**config.mk**
```make
export PLATFORM = asap7
export DESIGN_NAME = axi_write_arbiter
export DESIGN_NICKNAME = d
export VERILOG_FILES = /design/src/rtl/axi_pkg.sv /design/src/rtl/rr_arb2.sv /design/src/rtl/axi_write_arbiter.sv
export SDC_FILE = /design/constraint.sdc
export NUM_CORES = 1
export LEC_CHECK = 0
export ABC_CLOCK_PERIOD_IN_PS = 530
export BUFFER_PORTS_ARGS = -buffer_cell BUFx2_ASAP7_75t_R
export CORE_UTILIZATION = 40
export CORNER = WC
export CTS_CLUSTER_DIAMETER = 25
export DETAILED_ROUTE_END_ITERATION = 8
export PLACE_DENSITY = 0.84
export SLEW_MARGIN = 0
export SYNTH_ARGS = -nofsm -noshare
export SYNTH_HDL_FRONTEND = slang
export SYNTH_HIERARCHICAL = 1
export SYNTH_MINIMUM_KEEP_SIZE = 0
export SYNTH_SLANG_ARGS = --single-unit
```
**constraint.sdc**
```tcl
# times in ps, capacitances in fF
create_clock -name ACLK -period 530 [get_ports ACLK]
set_input_delay 0 -clock ACLK [delete_from_list [all_inputs] [get_ports ACLK]]
set_output_delay 0 -clock ACLK [all_outputs]
set_load 3 [all_outputs]
```
**src/rtl/axi_pkg.sv**
```systemverilog
// Shared AXI3 write-path definitions: arbiter FSM states, burst/response
// encodings and channel field widths.
package axi_pkg;

  localparam int ID_W   = 4;
  localparam int ADDR_W = 32;
  localparam int LEN_W  = 4;
  localparam int SIZE_W = 3;

  localparam logic [1:0] BURST_FIXED = 2'b00;
  localparam logic [1:0] BURST_INCR  = 2'b01;
  localparam logic [1:0] BURST_WRAP  = 2'b10;

  localparam logic [1:0] RESP_OKAY   = 2'b00;
  localparam logic [1:0] RESP_EXOKAY = 2'b01;
  localparam logic [1:0] RESP_SLVERR = 2'b10;
  localparam logic [1:0] RESP_DECERR = 2'b11;

  typedef enum logic [1:0] {
    ST_IDLE = 2'd0,
    ST_ADDR = 2'd1,
    ST_DATA = 2'd2,
    ST_RESP = 2'd3
  } state_t;

endpackage

```
**src/rtl/rr_arb2.sv**
```systemverilog
// Two-way round-robin pick: a lone requester wins; on a tie the requester
// that was not granted last wins. Purely combinational, one-hot result.
module rr_arb2 (
  input  logic [1:0] req,
  input  logic       last,
  output logic [1:0] gnt
);

  // Select the winner from the request pair and the priority pointer
  always_comb begin
    gnt = '0;
    case (req)
      2'b01:   gnt = 2'b01;
      2'b10:   gnt = 2'b10;
      2'b11:   gnt = last ? 2'b01 : 2'b10;
      default: gnt = '0;
    endcase
  end

endmodule

```
**src/rtl/axi_write_arbiter.sv**
```systemverilog
// Two-master AXI3 write-path arbiter. One transaction in flight at a time;
// the grant is held from AW handshake through the B handshake so bursts
// never interleave. The slave-side WLAST is regenerated from the beat count.
module axi_write_arbiter
  import axi_pkg::*;
#(
  parameter int buswidth = 32,
  parameter int BEATW    = 5
) (
  input  logic                  ACLK,
  input  logic                  ARESET,
  // master 0 write address
  input  logic [ID_W-1:0]       M0_AWID,
  input  logic [ADDR_W-1:0]     M0_AWADDR,
  input  logic [LEN_W-1:0]      M0_AWLEN,
  input  logic [SIZE_W-1:0]     M0_AWSIZE,
  input  logic [1:0]            M0_AWBURST,
  input  logic [1:0]            M0_AWLOCK,
  input  logic [3:0]            M0_AWCACHE,
  input  logic [2:0]            M0_AWPROT,
  input  logic                  M0_AWVALID,
  output logic                  M0_AWREADY,
  // master 0 write data
  input  logic [ID_W-1:0]       M0_WID,
  input  logic [buswidth-1:0]   M0_WDATA,
  input  logic [buswidth/8-1:0] M0_WSTRB,
  input  logic                  M0_WLAST,
  input  logic                  M0_WVALID,
  output logic                  M0_WREADY,
  // master 0 write response
  output logic [ID_W-1:0]       M0_BID,
  output logic [1:0]            M0_BRESP,
  output logic                  M0_BVALID,
  input  logic                  M0_BREADY,
  // master 1 write address
  input  logic [ID_W-1:0]       M1_AWID,
  input  logic [ADDR_W-1:0]     M1_AWADDR,
  input  logic [LEN_W-1:0]      M1_AWLEN,
  input  logic [SIZE_W-1:0]     M1_AWSIZE,
  input  logic [1:0]            M1_AWBURST,
  input  logic [1:0]            M1_AWLOCK,
  input  logic [3:0]            M1_AWCACHE,
  input  logic [2:0]            M1_AWPROT,
  input  logic                  M1_AWVALID,
  output logic                  M1_AWREADY,
  // master 1 write data
  input  logic [ID_W-1:0]       M1_WID,
  input  logic [buswidth-1:0]   M1_WDATA,
  input  logic [buswidth/8-1:0] M1_WSTRB,
  input  logic                  M1_WLAST,
  input  logic                  M1_WVALID,
  output logic                  M1_WREADY,
  // master 1 write response
  output logic [ID_W-1:0]       M1_BID,
  output logic [1:0]            M1_BRESP,
  output logic                  M1_BVALID,
  input  logic                  M1_BREADY,
  // slave write address
  output logic [ID_W-1:0]       S_AWID,
  output logic [ADDR_W-1:0]     S_AWADDR,
  output logic [LEN_W-1:0]      S_AWLEN,
  output logic [SIZE_W-1:0]     S_AWSIZE,
  output logic [1:0]            S_AWBURST,
  output logic [1:0]            S_AWLOCK,
  output logic [3:0]            S_AWCACHE,
  output logic [2:0]            S_AWPROT,
  output logic                  S_AWVALID,
  input  logic                  S_AWREADY,
  // slave write data
  output logic [ID_W-1:0]       S_WID,
  output logic [buswidth-1:0]   S_WDATA,
  output logic [buswidth/8-1:0] S_WSTRB,
  output logic                  S_WLAST,
  output logic                  S_WVALID,
  input  logic                  S_WREADY,
  // slave write response
  input  logic [ID_W-1:0]       S_BID,
  input  logic [1:0]            S_BRESP,
  input  logic                  S_BVALID,
  output logic                  S_BREADY,
  // status
  output logic [1:0]            gnt,
  output logic                  len_err
);

  state_t             state;
  logic [1:0]         gnt_q;
  logic               last_q;
  logic [LEN_W-1:0]   len_q;
  logic [BEATW-1:0]   beat_q;
  logic               len_err_q;

  logic [1:0]         pick;
  logic               sel;

  // granted-master views of every master-driven field
  logic [ID_W-1:0]       aw_id;
  logic [ADDR_W-1:0]     aw_addr;
  logic [LEN_W-1:0]      aw_len;
  logic [SIZE_W-1:0]     aw_size;
  logic [1:0]            aw_burst;
  logic [1:0]            aw_lock;
  logic [3:0]            aw_cache;
  logic [2:0]            aw_prot;
  logic                  aw_valid;
  logic [ID_W-1:0]       w_id;
  logic [buswidth-1:0]   w_data;
  logic [buswidth/8-1:0] w_strb;
  logic                  w_last;
  logic                  w_valid;
  logic                  b_ready;

  logic aw_hs;
  logic w_hs;
  logic b_hs;
  logic wlast_exp;

  rr_arb2 u_rr_arb2 (
    .req  ({M1_AWVALID, M0_AWVALID}),
    .last (last_q),
    .gnt  (pick)
  );

  // gnt_q is one-hot outside IDLE, so its upper bit is the granted index
  assign sel = gnt_q[1];

  assign aw_id    = sel ? M1_AWID    : M0_AWID;
  assign aw_addr  = sel ? M1_AWADDR  : M0_AWADDR;
  assign aw_len   = sel ? M1_AWLEN   : M0_AWLEN;
  assign aw_size  = sel ? M1_AWSIZE  : M0_AWSIZE;
  assign aw_burst = sel ? M1_AWBURST : M0_AWBURST;
  assign aw_lock  = sel ? M1_AWLOCK  : M0_AWLOCK;
  assign aw_cache = sel ? M1_AWCACHE : M0_AWCACHE;
  assign aw_prot  = sel ? M1_AWPROT  : M0_AWPROT;
  assign aw_valid = sel ? M1_AWVALID : M0_AWVALID;
  assign w_id     = sel ? M1_WID     : M0_WID;
  assign w_data   = sel ? M1_WDATA   : M0_WDATA;
  assign w_strb   = sel ? M1_WSTRB   : M0_WSTRB;
  assign w_last   = sel ? M1_WLAST   : M0_WLAST;
  assign w_valid  = sel ? M1_WVALID  : M0_WVALID;
  assign b_ready  = sel ? M1_BREADY  : M0_BREADY;

  assign wlast_exp = (beat_q == BEATW'(len_q));
  assign aw_hs     = (state == ST_ADDR) && aw_valid && S_AWREADY;
  assign w_hs      = (state == ST_DATA) && w_valid  && S_WREADY;
  assign b_hs      = (state == ST_RESP) && S_BVALID && b_ready;

  assign gnt     = gnt_q;
  assign len_err = len_err_q;

  // FSM, grant/priority pointer, burst length and beat counter, length check
  always_ff @(posedge ACLK) begin
    if (ARESET) begin
      state     <= ST_IDLE;
      gnt_q     <= '0;
      last_q    <= 1'b1;
      len_q     <= '0;
      beat_q    <= '0;
      len_err_q <= 1'b0;
    end else begin
      if (w_hs && (w_last != wlast_exp))
        len_err_q <= 1'b1;
      case (state)
        ST_IDLE: begin
          gnt_q <= pick;
          if (pick != 2'b00)
            state <= ST_ADDR;
        end
        ST_ADDR: begin
          if (aw_hs) begin
            len_q  <= aw_len;
            beat_q <= '0;
            state  <= ST_DATA;
          end
        end
        ST_DATA: begin
          if (w_hs) begin
            beat_q <= beat_q + BEATW'(1);
            if (wlast_exp)
              state <= ST_RESP;
          end
        end
        ST_RESP: begin
          if (b_hs) begin
            last_q <= sel;
            gnt_q  <= '0;
            state  <= ST_IDLE;
          end
        end
        default: state <= ST_IDLE;
      endcase
    end
  end

  // Channel muxes: only the channel owned by the current state is forwarded,
  // everything else (including all of IDLE) drives zero
  always_comb begin
    S_AWID     = '0;
    S_AWADDR   = '0;
    S_AWLEN    = '0;
    S_AWSIZE   = '0;
    S_AWBURST  = '0;
    S_AWLOCK   = '0;
    S_AWCACHE  = '0;
    S_AWPROT   = '0;
    S_AWVALID  = 1'b0;
    M0_AWREADY = 1'b0;
    M1_AWREADY = 1'b0;
    S_WID      = '0;
    S_WDATA    = '0;
    S_WSTRB    = '0;
    S_WLAST    = 1'b0;
    S_WVALID   = 1'b0;
    M0_WREADY  = 1'b0;
    M1_WREADY  = 1'b0;
    S_BREADY   = 1'b0;
    M0_BID     = '0;
    M0_BRESP   = '0;
    M0_BVALID  = 1'b0;
    M1_BID     = '0;
    M1_BRESP   = '0;
    M1_BVALID  = 1'b0;
    case (state)
      ST_ADDR: begin
        S_AWID     = aw_id;
        S_AWADDR   = aw_addr;
        S_AWLEN    = aw_len;
        S_AWSIZE   = aw_size;
        S_AWBURST  = aw_burst;
        S_AWLOCK   = aw_lock;
        S_AWCACHE  = aw_cache;
        S_AWPROT   = aw_prot;
        S_AWVALID  = aw_valid;
        M0_AWREADY = !sel && S_AWREADY;
        M1_AWREADY = sel && S_AWREADY;
      end
      ST_DATA: begin
        S_WID     = w_id;
        S_WDATA   = w_data;
        S_WSTRB   = w_strb;
        S_WLAST   = wlast_exp;
        S_WVALID  = w_valid;
        M0_WREADY = !sel && S_WREADY;
        M1_WREADY = sel && S_WREADY;
      end
      ST_RESP: begin
        S_BREADY = b_ready;
        if (sel) begin
          M1_BID    = S_BID;
          M1_BRESP  = S_BRESP;
          M1_BVALID = S_BVALID;
        end else begin
          M0_BID    = S_BID;
          M0_BRESP  = S_BRESP;
          M0_BVALID = S_BVALID;
        end
      end
      default: ;
    endcase
  end

endmodule

```
==> run_results.csv, run 1 <==
group,metric,value,unit
power,p_sw_frac,0.377,
worst_setup_path,rr_endpoint,"len_err",
logic_synthesis,async_flop_share,0,
worst_setup_path,cp-endpoint,"S_AWADDR[26]",
logic_synthesis,synth_top_cells_by_count,"AND2x2, AO21x1, BUFx2",
global_route,grt_pass1_vias,5075,
worst_setup_path,slowest_stage,"DFFHQNx3",
logic_synthesis,synth_area_leaders,"AND2x2, AO21x1, DFFHQNx1",
routing,postRouteWirelength,1.63,mm
logic_synthesis,synth_area_leader_cell,"AND2x2",
power,cellInternalPower,0.113,mW
global_route,grt_overflow,0,
flow_run,max_cap_viol_count,0,
global_route,grt_max_degree,65,
clocking,clock_path_buffers,2,
worst_setup_path,worstPathRequired,530,ps
logic_synthesis,synth_top_area_frac,0.423,
clocking,root_buffer,"BUFx2",
timing,fin_skew,5.45,ps
logic_synthesis,yosysMostFrequentCell,"AND2x2",
worst_setup_path,critPathCaptureType,"primary output",
placed_design,place.gp.congestion,0.606,
timing,tns,0,ps
worst_setup_path,max_stage_delay,136,ps
global_route,grt.total_usage,0.124,
logic_synthesis,synth_nets,659,
worst_setup_path,path_class,"reg -> out",
global_route,grtUsagem4,0.0747,
clocking,tritoncts,"built",
worst_setup_path,cp.arrival,493,ps
cells_and_area,design.final.nets,956,
routing,wire_per_inst,1.98,um
floorplanning,die_area,153,um2
placed_design,dp_hpwl,1.39,mm
worst_setup_path,path_cells,"INVx4, BUFx3, AO21x1, AND2x2, BUFx2",
logic_synthesis,synthDistinctLibCells,29,
clocking,h-tree-depth,1,
timing,post-route-min-period,493,ps
worst_setup_path,reg2regPathDepth,6,
placed_design,post-place-ws,106,ps
timing,fmax,2030,MHz
clocking,clk_latency,65,ps
logic_synthesis,synth.ff_latch_count,15,
logic_synthesis,syn_inst,452,
cells_and_area,fillers,591,
power,p_switching,0.0689,mW
global_route,use_m3,0.231,
global_route,grt_most_used_layer,"M2",
status,status,"completed",
power,pwr-share-clk,0.107,
hold_path,hp-start,"M1_AWVALID",
logic_synthesis,ys.flop_type,"DFFHQNx1",
floorplanning,core_area,106,um2
logic_synthesis,syn_avg_cell_area,0.0952,um2
worst_setup_path,crit_family,"buffers and inverters",
worst_setup_path,crit_fanout,64,
routing,dr.pass1.iters,4,
timing,timing.final.crit_share,0.930,
timing,slew_headroom,0.288,
logic_synthesis,ys_seq_area_frac,0.102,
global_route,grtUsagem2,0.250,
routing,dr.first_iter.drc_count,144,
worst_setup_path,cp_num_cells,5,
power,leakage,1010,nW
worst_setup_path,r2r_start,"gnt[1]",
logic_synthesis,yosysWarningCount,33,
timing,maxSlewViolCount,0,
cells_and_area,final_layout_size_suffix_gt1_frac,0.766,
cells_and_area,area_growth,55.2,%
power,sequentialPowerShare,0.165,
cells_and_area,multi_input_area,34.4,um2
timing,setup_ws,36.9,ps
clocking,numCtsBuffers,3,
cells_and_area,diodes,0,
power,p_comb_frac,0.728,
placed_design,dpl_cell_area,66.0,um2
timing,rsz0062_at_grt,"no",
routing,vias,5188,
power,ir_worst_vdd,0.00127,V
timing,worstMarginPinSlew,228,ps
clocking,clock_sinks,15,
floorplanning,fp.dieH,12.4,um
cells_and_area,ff_latch_area,4.40,um2
floorplanning,initial_core_util,0.407,
worst_setup_path,r2r_setup_slack,102,ps
timing,finalHoldViolCount,0,
floorplanning,die_w,12.4,um
worst_setup_path,cp_num_buf_inv,3,
cells_and_area,final_area,66.8,um2
hold_path,worstHoldPathType,"in -> reg",
worst_setup_path,crit_start,"gnt[1]",
timing,setup_violations,0,
global_route,grt_pass1_wl,2.48,mm
power,power_density,2740,mW/mm2
logic_synthesis,syn_area,43.0,um2
floorplanning,placement_rows,38,
floorplanning,pin_count,326,
routing,postRouteAntennaNets,0,
routing,vias_per_cell,6.30,
clocking,path_clk_slew,43,ps
routing,drc,0,
placed_design,port_buffers,325,
worst_setup_path,startpoint_type,"flop",
[per-stage QoR]
step	power, mW	hold slack, ps	util	cells
floorplan	0.127	-5.13	-	452
global placement	0.162	37.7	0.624	815
detailed placement	0.164	38.3	0.624	815
CTS	0.183	0.571	0.630	823
global route	0.190	7.23	0.631	824
finish	0.183	8.71	0.631	824
[repair_timing]
action                     4_1_cts  5_1_grt
hold buffers                     4        1
hold endpoints to repair         3        1
setup endpoints to repair        0        0
resized for setup                0        0
setup buffers                    0        0
[worst min path at each step]
stage,cells past startpoint,slack [ps],end
final,4,9,gnt[1]
after global routing,3,7,len_q[0]
after CTS,4,0.6,len_err
after detailed placement,2,38,state[1]
after global placement,2,38,state[1]
after floorplan,1,-5,state[1]
[logic make-up (layout without fill, tap and decap cells)]
family,after synthesis,in the layout,share of synthesized area
buffers and inverters,60,356,0.0993
DFF,15,15,0.102
AOI/OAI and AO/OA,126,126,0.278
xor gates and xnor gates,4,4,0.0149
and+or+nand+nor,247,247,0.507
[flip-flops by register name, summed over array words and instances (netlist names)]
register	count
len_err	1
gnt	2
state	2
last_q	1
len_q	4
beat_q	5
[per-layer routing]
| metal | routed length [um] | up-vias |
|---|---|---|
| M1 | - | 2066 |
| M2 | 521 | 2440 |
| M3 | 693 | 511 |
| M4 | 283 | 165 |
| M5 | 130 | 2 |
| M6 | 2 | 4 |
| M7 | 0 | - |
[layout by cell type (no fill, tap or decap), drive strengths merged, types with 4 or more instances in the layout]
| cell type | Yosys | final |
|---|---|---|
| BUF | 44 | 340 |
| AND2 | 208 | 208 |
| AO21 | 103 | 103 |
| AND3 | 22 | 22 |
| INV | 16 | 16 |
| DFFHQN | 15 | 15 |
| OA211 | 7 | 7 |
| NAND2 | 5 | 5 |
| OA21 | 4 | 4 |
| XNOR2 | 4 | 4 |
[worst register-to-register path, stage by stage, from the launching register on]
cell and delay, ps:
DFFHQNx3 136, BUFx2 93, AND2x2 74, AOI21x1 22
OR2x2 34, NOR3x1 21, AO221x1 48
[final cells by class]
| class | instances | area share |
|---|---|---|
| inverters | 16 | 0.0114 |
| multi-input cells | 377 | 0.515 |
| well taps | 76 | 0.0332 |
| clock buffers | 4 | 0.00633 |
| repair buffers | 336 | 0.368 |
| flip-flops and latches | 15 | 0.0659 |
[power groups by stage]
stage,Sequential [mW],Combinational (mW),Clock [mW]
final,0.0302,0.133,0.0195
after CTS,0.0302,0.133,0.0194
after global routing,0.0303,0.139,0.0204
after global placement,0.0312,0.131,0
after floorplan,0.0302,0.0966,0
after detailed placement,0.0313,0.132,0
Power figures use the tool's default switching activity.
==> run 2: changes to the inputs <==
Settings changed: ABC_AREA from default to 1, CORE_UTILIZATION 40 to 39.
==> run_results.csv, run 2 <==
group,metric,value,unit
routing,postRouteWirelength,1.68,mm
timing,fmax,1950,MHz
cells_and_area,final_layout_size_suffix_gt1_frac,0.811,
timing,tns,0,ps
clocking,clock_path_buffers,2,
placed_design,port_buffers,325,
cells_and_area,design.final.nets,897,
logic_synthesis,syn_area,40.7,um2
cells_and_area,biggestRegsByFlops,"beat_q: 5 flops, len_q: 4 flops",
routing,wire_per_inst,2.20,um
cells_and_area,diodes,0,
power,ir_worst_vdd,0.00131,V
cells_and_area,area_growth,57.5,%
timing,timing.final.crit_share,0.969,
floorplanning,fp.dieH,12.2,um
cells_and_area,largest_reg_flops,5,
logic_synthesis,synth_area_leaders,"OA21x2, DFFHQNx1, BUFx2",
cells_and_area,final_common_cell,"BUFx2",
floorplanning,pin_count,326,
routing,drc,0,
clocking,h-tree-depth,1,
cells_and_area,final_cell_mix,"BUFx2, OA21x2, NAND2x1",
global_route,grt_max_degree,107,
cells_and_area,fillers,565,
worst_setup_path,critPathCaptureType,"primary output",
routing,vias,5072,
routing,m4_wirelength,265,um
clocking,tritoncts,"built",
worst_setup_path,path_class,"reg -> out",
timing,worstMarginPinSlew,222,ps
cells_and_area,largest-register,"beat_q",
clocking,clock_sinks,15,
worst_setup_path,crit_fanout,106,
routing,vias_per_cell,6.65,
routing,dr.first_iter.drc_count,97,
global_route,grt_pass1_wl,2.45,mm
logic_synthesis,synth.ff_latch_count,15,
timing,fin_skew,4.92,ps
worst_setup_path,startpoint_type,"flop",
floorplanning,placement_rows,37,
logic_synthesis,synth_nets,597,
timing,slew_headroom,0.307,
global_route,grt_overflow,0,
logic_synthesis,ys_seq_area_frac,0.107,
power,power_density,3300,mW/mm2
logic_synthesis,syn_avg_cell_area,0.104,um2
placed_design,post-place-ws,94.0,ps
clocking,clk_latency,64,ps
floorplanning,initial_core_util,0.402,
placed_design,dp_hpwl,1.43,mm
timing,finalHoldViolCount,0,
timing,maxSlewViolCount,0,
routing,dr.pass1.iters,4,
clocking,ctsResizeCount,0,
logic_synthesis,synth_top_area_frac,0.458,
logic_synthesis,yosysWarningCount,33,
logic_synthesis,yosysMostFrequentCell,"OA21x2",
worst_setup_path,worstPathRequired,530,ps
status,status,"completed",
global_route,grt_pass1_vias,4768,
cells_and_area,multi_input_area,31.0,um2
logic_synthesis,async_flop_share,0,
timing,setup_violations,0,
worst_setup_path,cp.arrival,514,ps
floorplanning,die_area,149,um2
routing,postRouteAntennaNets,0,
logic_synthesis,synth_top_cells_by_count,"OA21x2, BUFx2, NAND2x1",
clocking,numCtsBuffers,3,
hold_path,worstHoldPathType,"in -> reg",
floorplanning,core_area,101,um2
placed_design,place.gp.congestion,0.592,
timing,post-route-min-period,514,ps
floorplanning,die_w,12.2,um
worst_setup_path,r2r_setup_slack,106,ps
logic_synthesis,synthDistinctLibCells,26,
logic_synthesis,synth_area_leader_cell,"OA21x2",
logic_synthesis,ys.flop_type,"DFFHQNx1",
timing,rsz0062_at_grt,"no",
logic_synthesis,syn_inst,390,
routing,drt-m2-wl,532,um
global_route,grt.total_usage,0.127,
routing,routed.top_layer,"M5",
clocking,path_clk_slew,41,ps
cells_and_area,ff_latch_area,4.40,um2
flow_run,max_cap_viol_count,0,
clocking,root_buffer,"BUFx2",
timing,setup_ws,16.3,ps
routing,routed-wl-m3,724,um
power,leakage,1030,nW
==> run 2: cell count changes in the layout (fill, tap and decap cells not counted), moves of 4 or more <==
| cell | delta |
|---|---|
| AND2x2 | -196 |
| OA21x2 | +179 |
| AO21x1 | -90 |
| NAND2x1 | +20 |
| AOI21x1 | +13 |
| INVx1 | +8 |
| NOR2x1 | +8 |
| NAND2x2 | +5 |
| OAI21x1 | +4 |
==> run 2: final timing paths <==
check        startpoint         to  cells after the start
max reg2reg    state[0]  beat_q[2]                      8
max              gnt[1]   S_WID[2]                      5
min reg2reg     len_err    len_err                      1
min            S_BVALID   state[1]                      4
==> run 2: routing by layer <==
| layer | GRT usage | vias to the layer above |
|---|---|---|
| M5 | 0.0611 | 0 |
| M1 | - | 1945 |
| M3 | 0.238 | 474 |
| M2 | 0.255 | 2457 |
| M4 | 0.0724 | 196 |
| M6 | 0 | 0 |
| M7 | 0 | - |
==> run 2: where the power goes <==
part | internal (mW) | switching [mW] | leakage, nW
registers | 0.0296 | 0.00433 | 41.0
logic | 0.0830 | 0.0799 | 987
clock network | 0.00596 | 0.00823 | 3.77
total | 0.118 | 0.0925 | 1030
==> run 2: logic make-up after synthesis <==
logic type,after synthesis,share of synthesized area
AOI/OAI and AO/OA,221,0.559
xor gates and xnor gates,4,0.0161
buffers and inverters,71,0.133
DFF,15,0.107
and+or+nand+nor,79,0.185
==> run 2: metrics by stage <==
stage | instances | util | total power, mW | hold WS (ps) | cell area [um2]
6_report | 763 | 0.633 | 0.212 | 10.5 | 64.2
5_1_grt | 763 | 0.633 | 0.219 | 9.11 | 64.2
4_1_cts | 762 | 0.631 | 0.211 | 9.18 | 64.0
3_5_place_dp | 753 | 0.625 | 0.197 | 45.4 | 63.4
3_3_place_gp | 753 | 0.625 | 0.196 | 45.0 | 63.4
2_1_floorplan | 390 | - | 0.156 | 24.9 | 40.7
==> run 2: final cells by class <==
class | count | share of cell area
well taps | 74 | 0.0336
flip-flops and latches | 15 | 0.0686
repair buffers | 338 | 0.389
inverters | 28 | 0.0223
clock buffers | 4 | 0.00454
multi-input cells | 304 | 0.482
==> run 2: critical path, cell delays in order, from the launching register on <==
cell and delay [ps]:
DFFHQNx3 157, INVx4 27, BUFx6f 85, OA21x2 70, OA21x2 32, BUFx2 36
==> run 2: timing repair <==
action	in CTS	in global routing
setup endpoints to repair	0	1
endpoints found under the hold margin	8	0
hold buffers	5	0
setup buffers	0	1
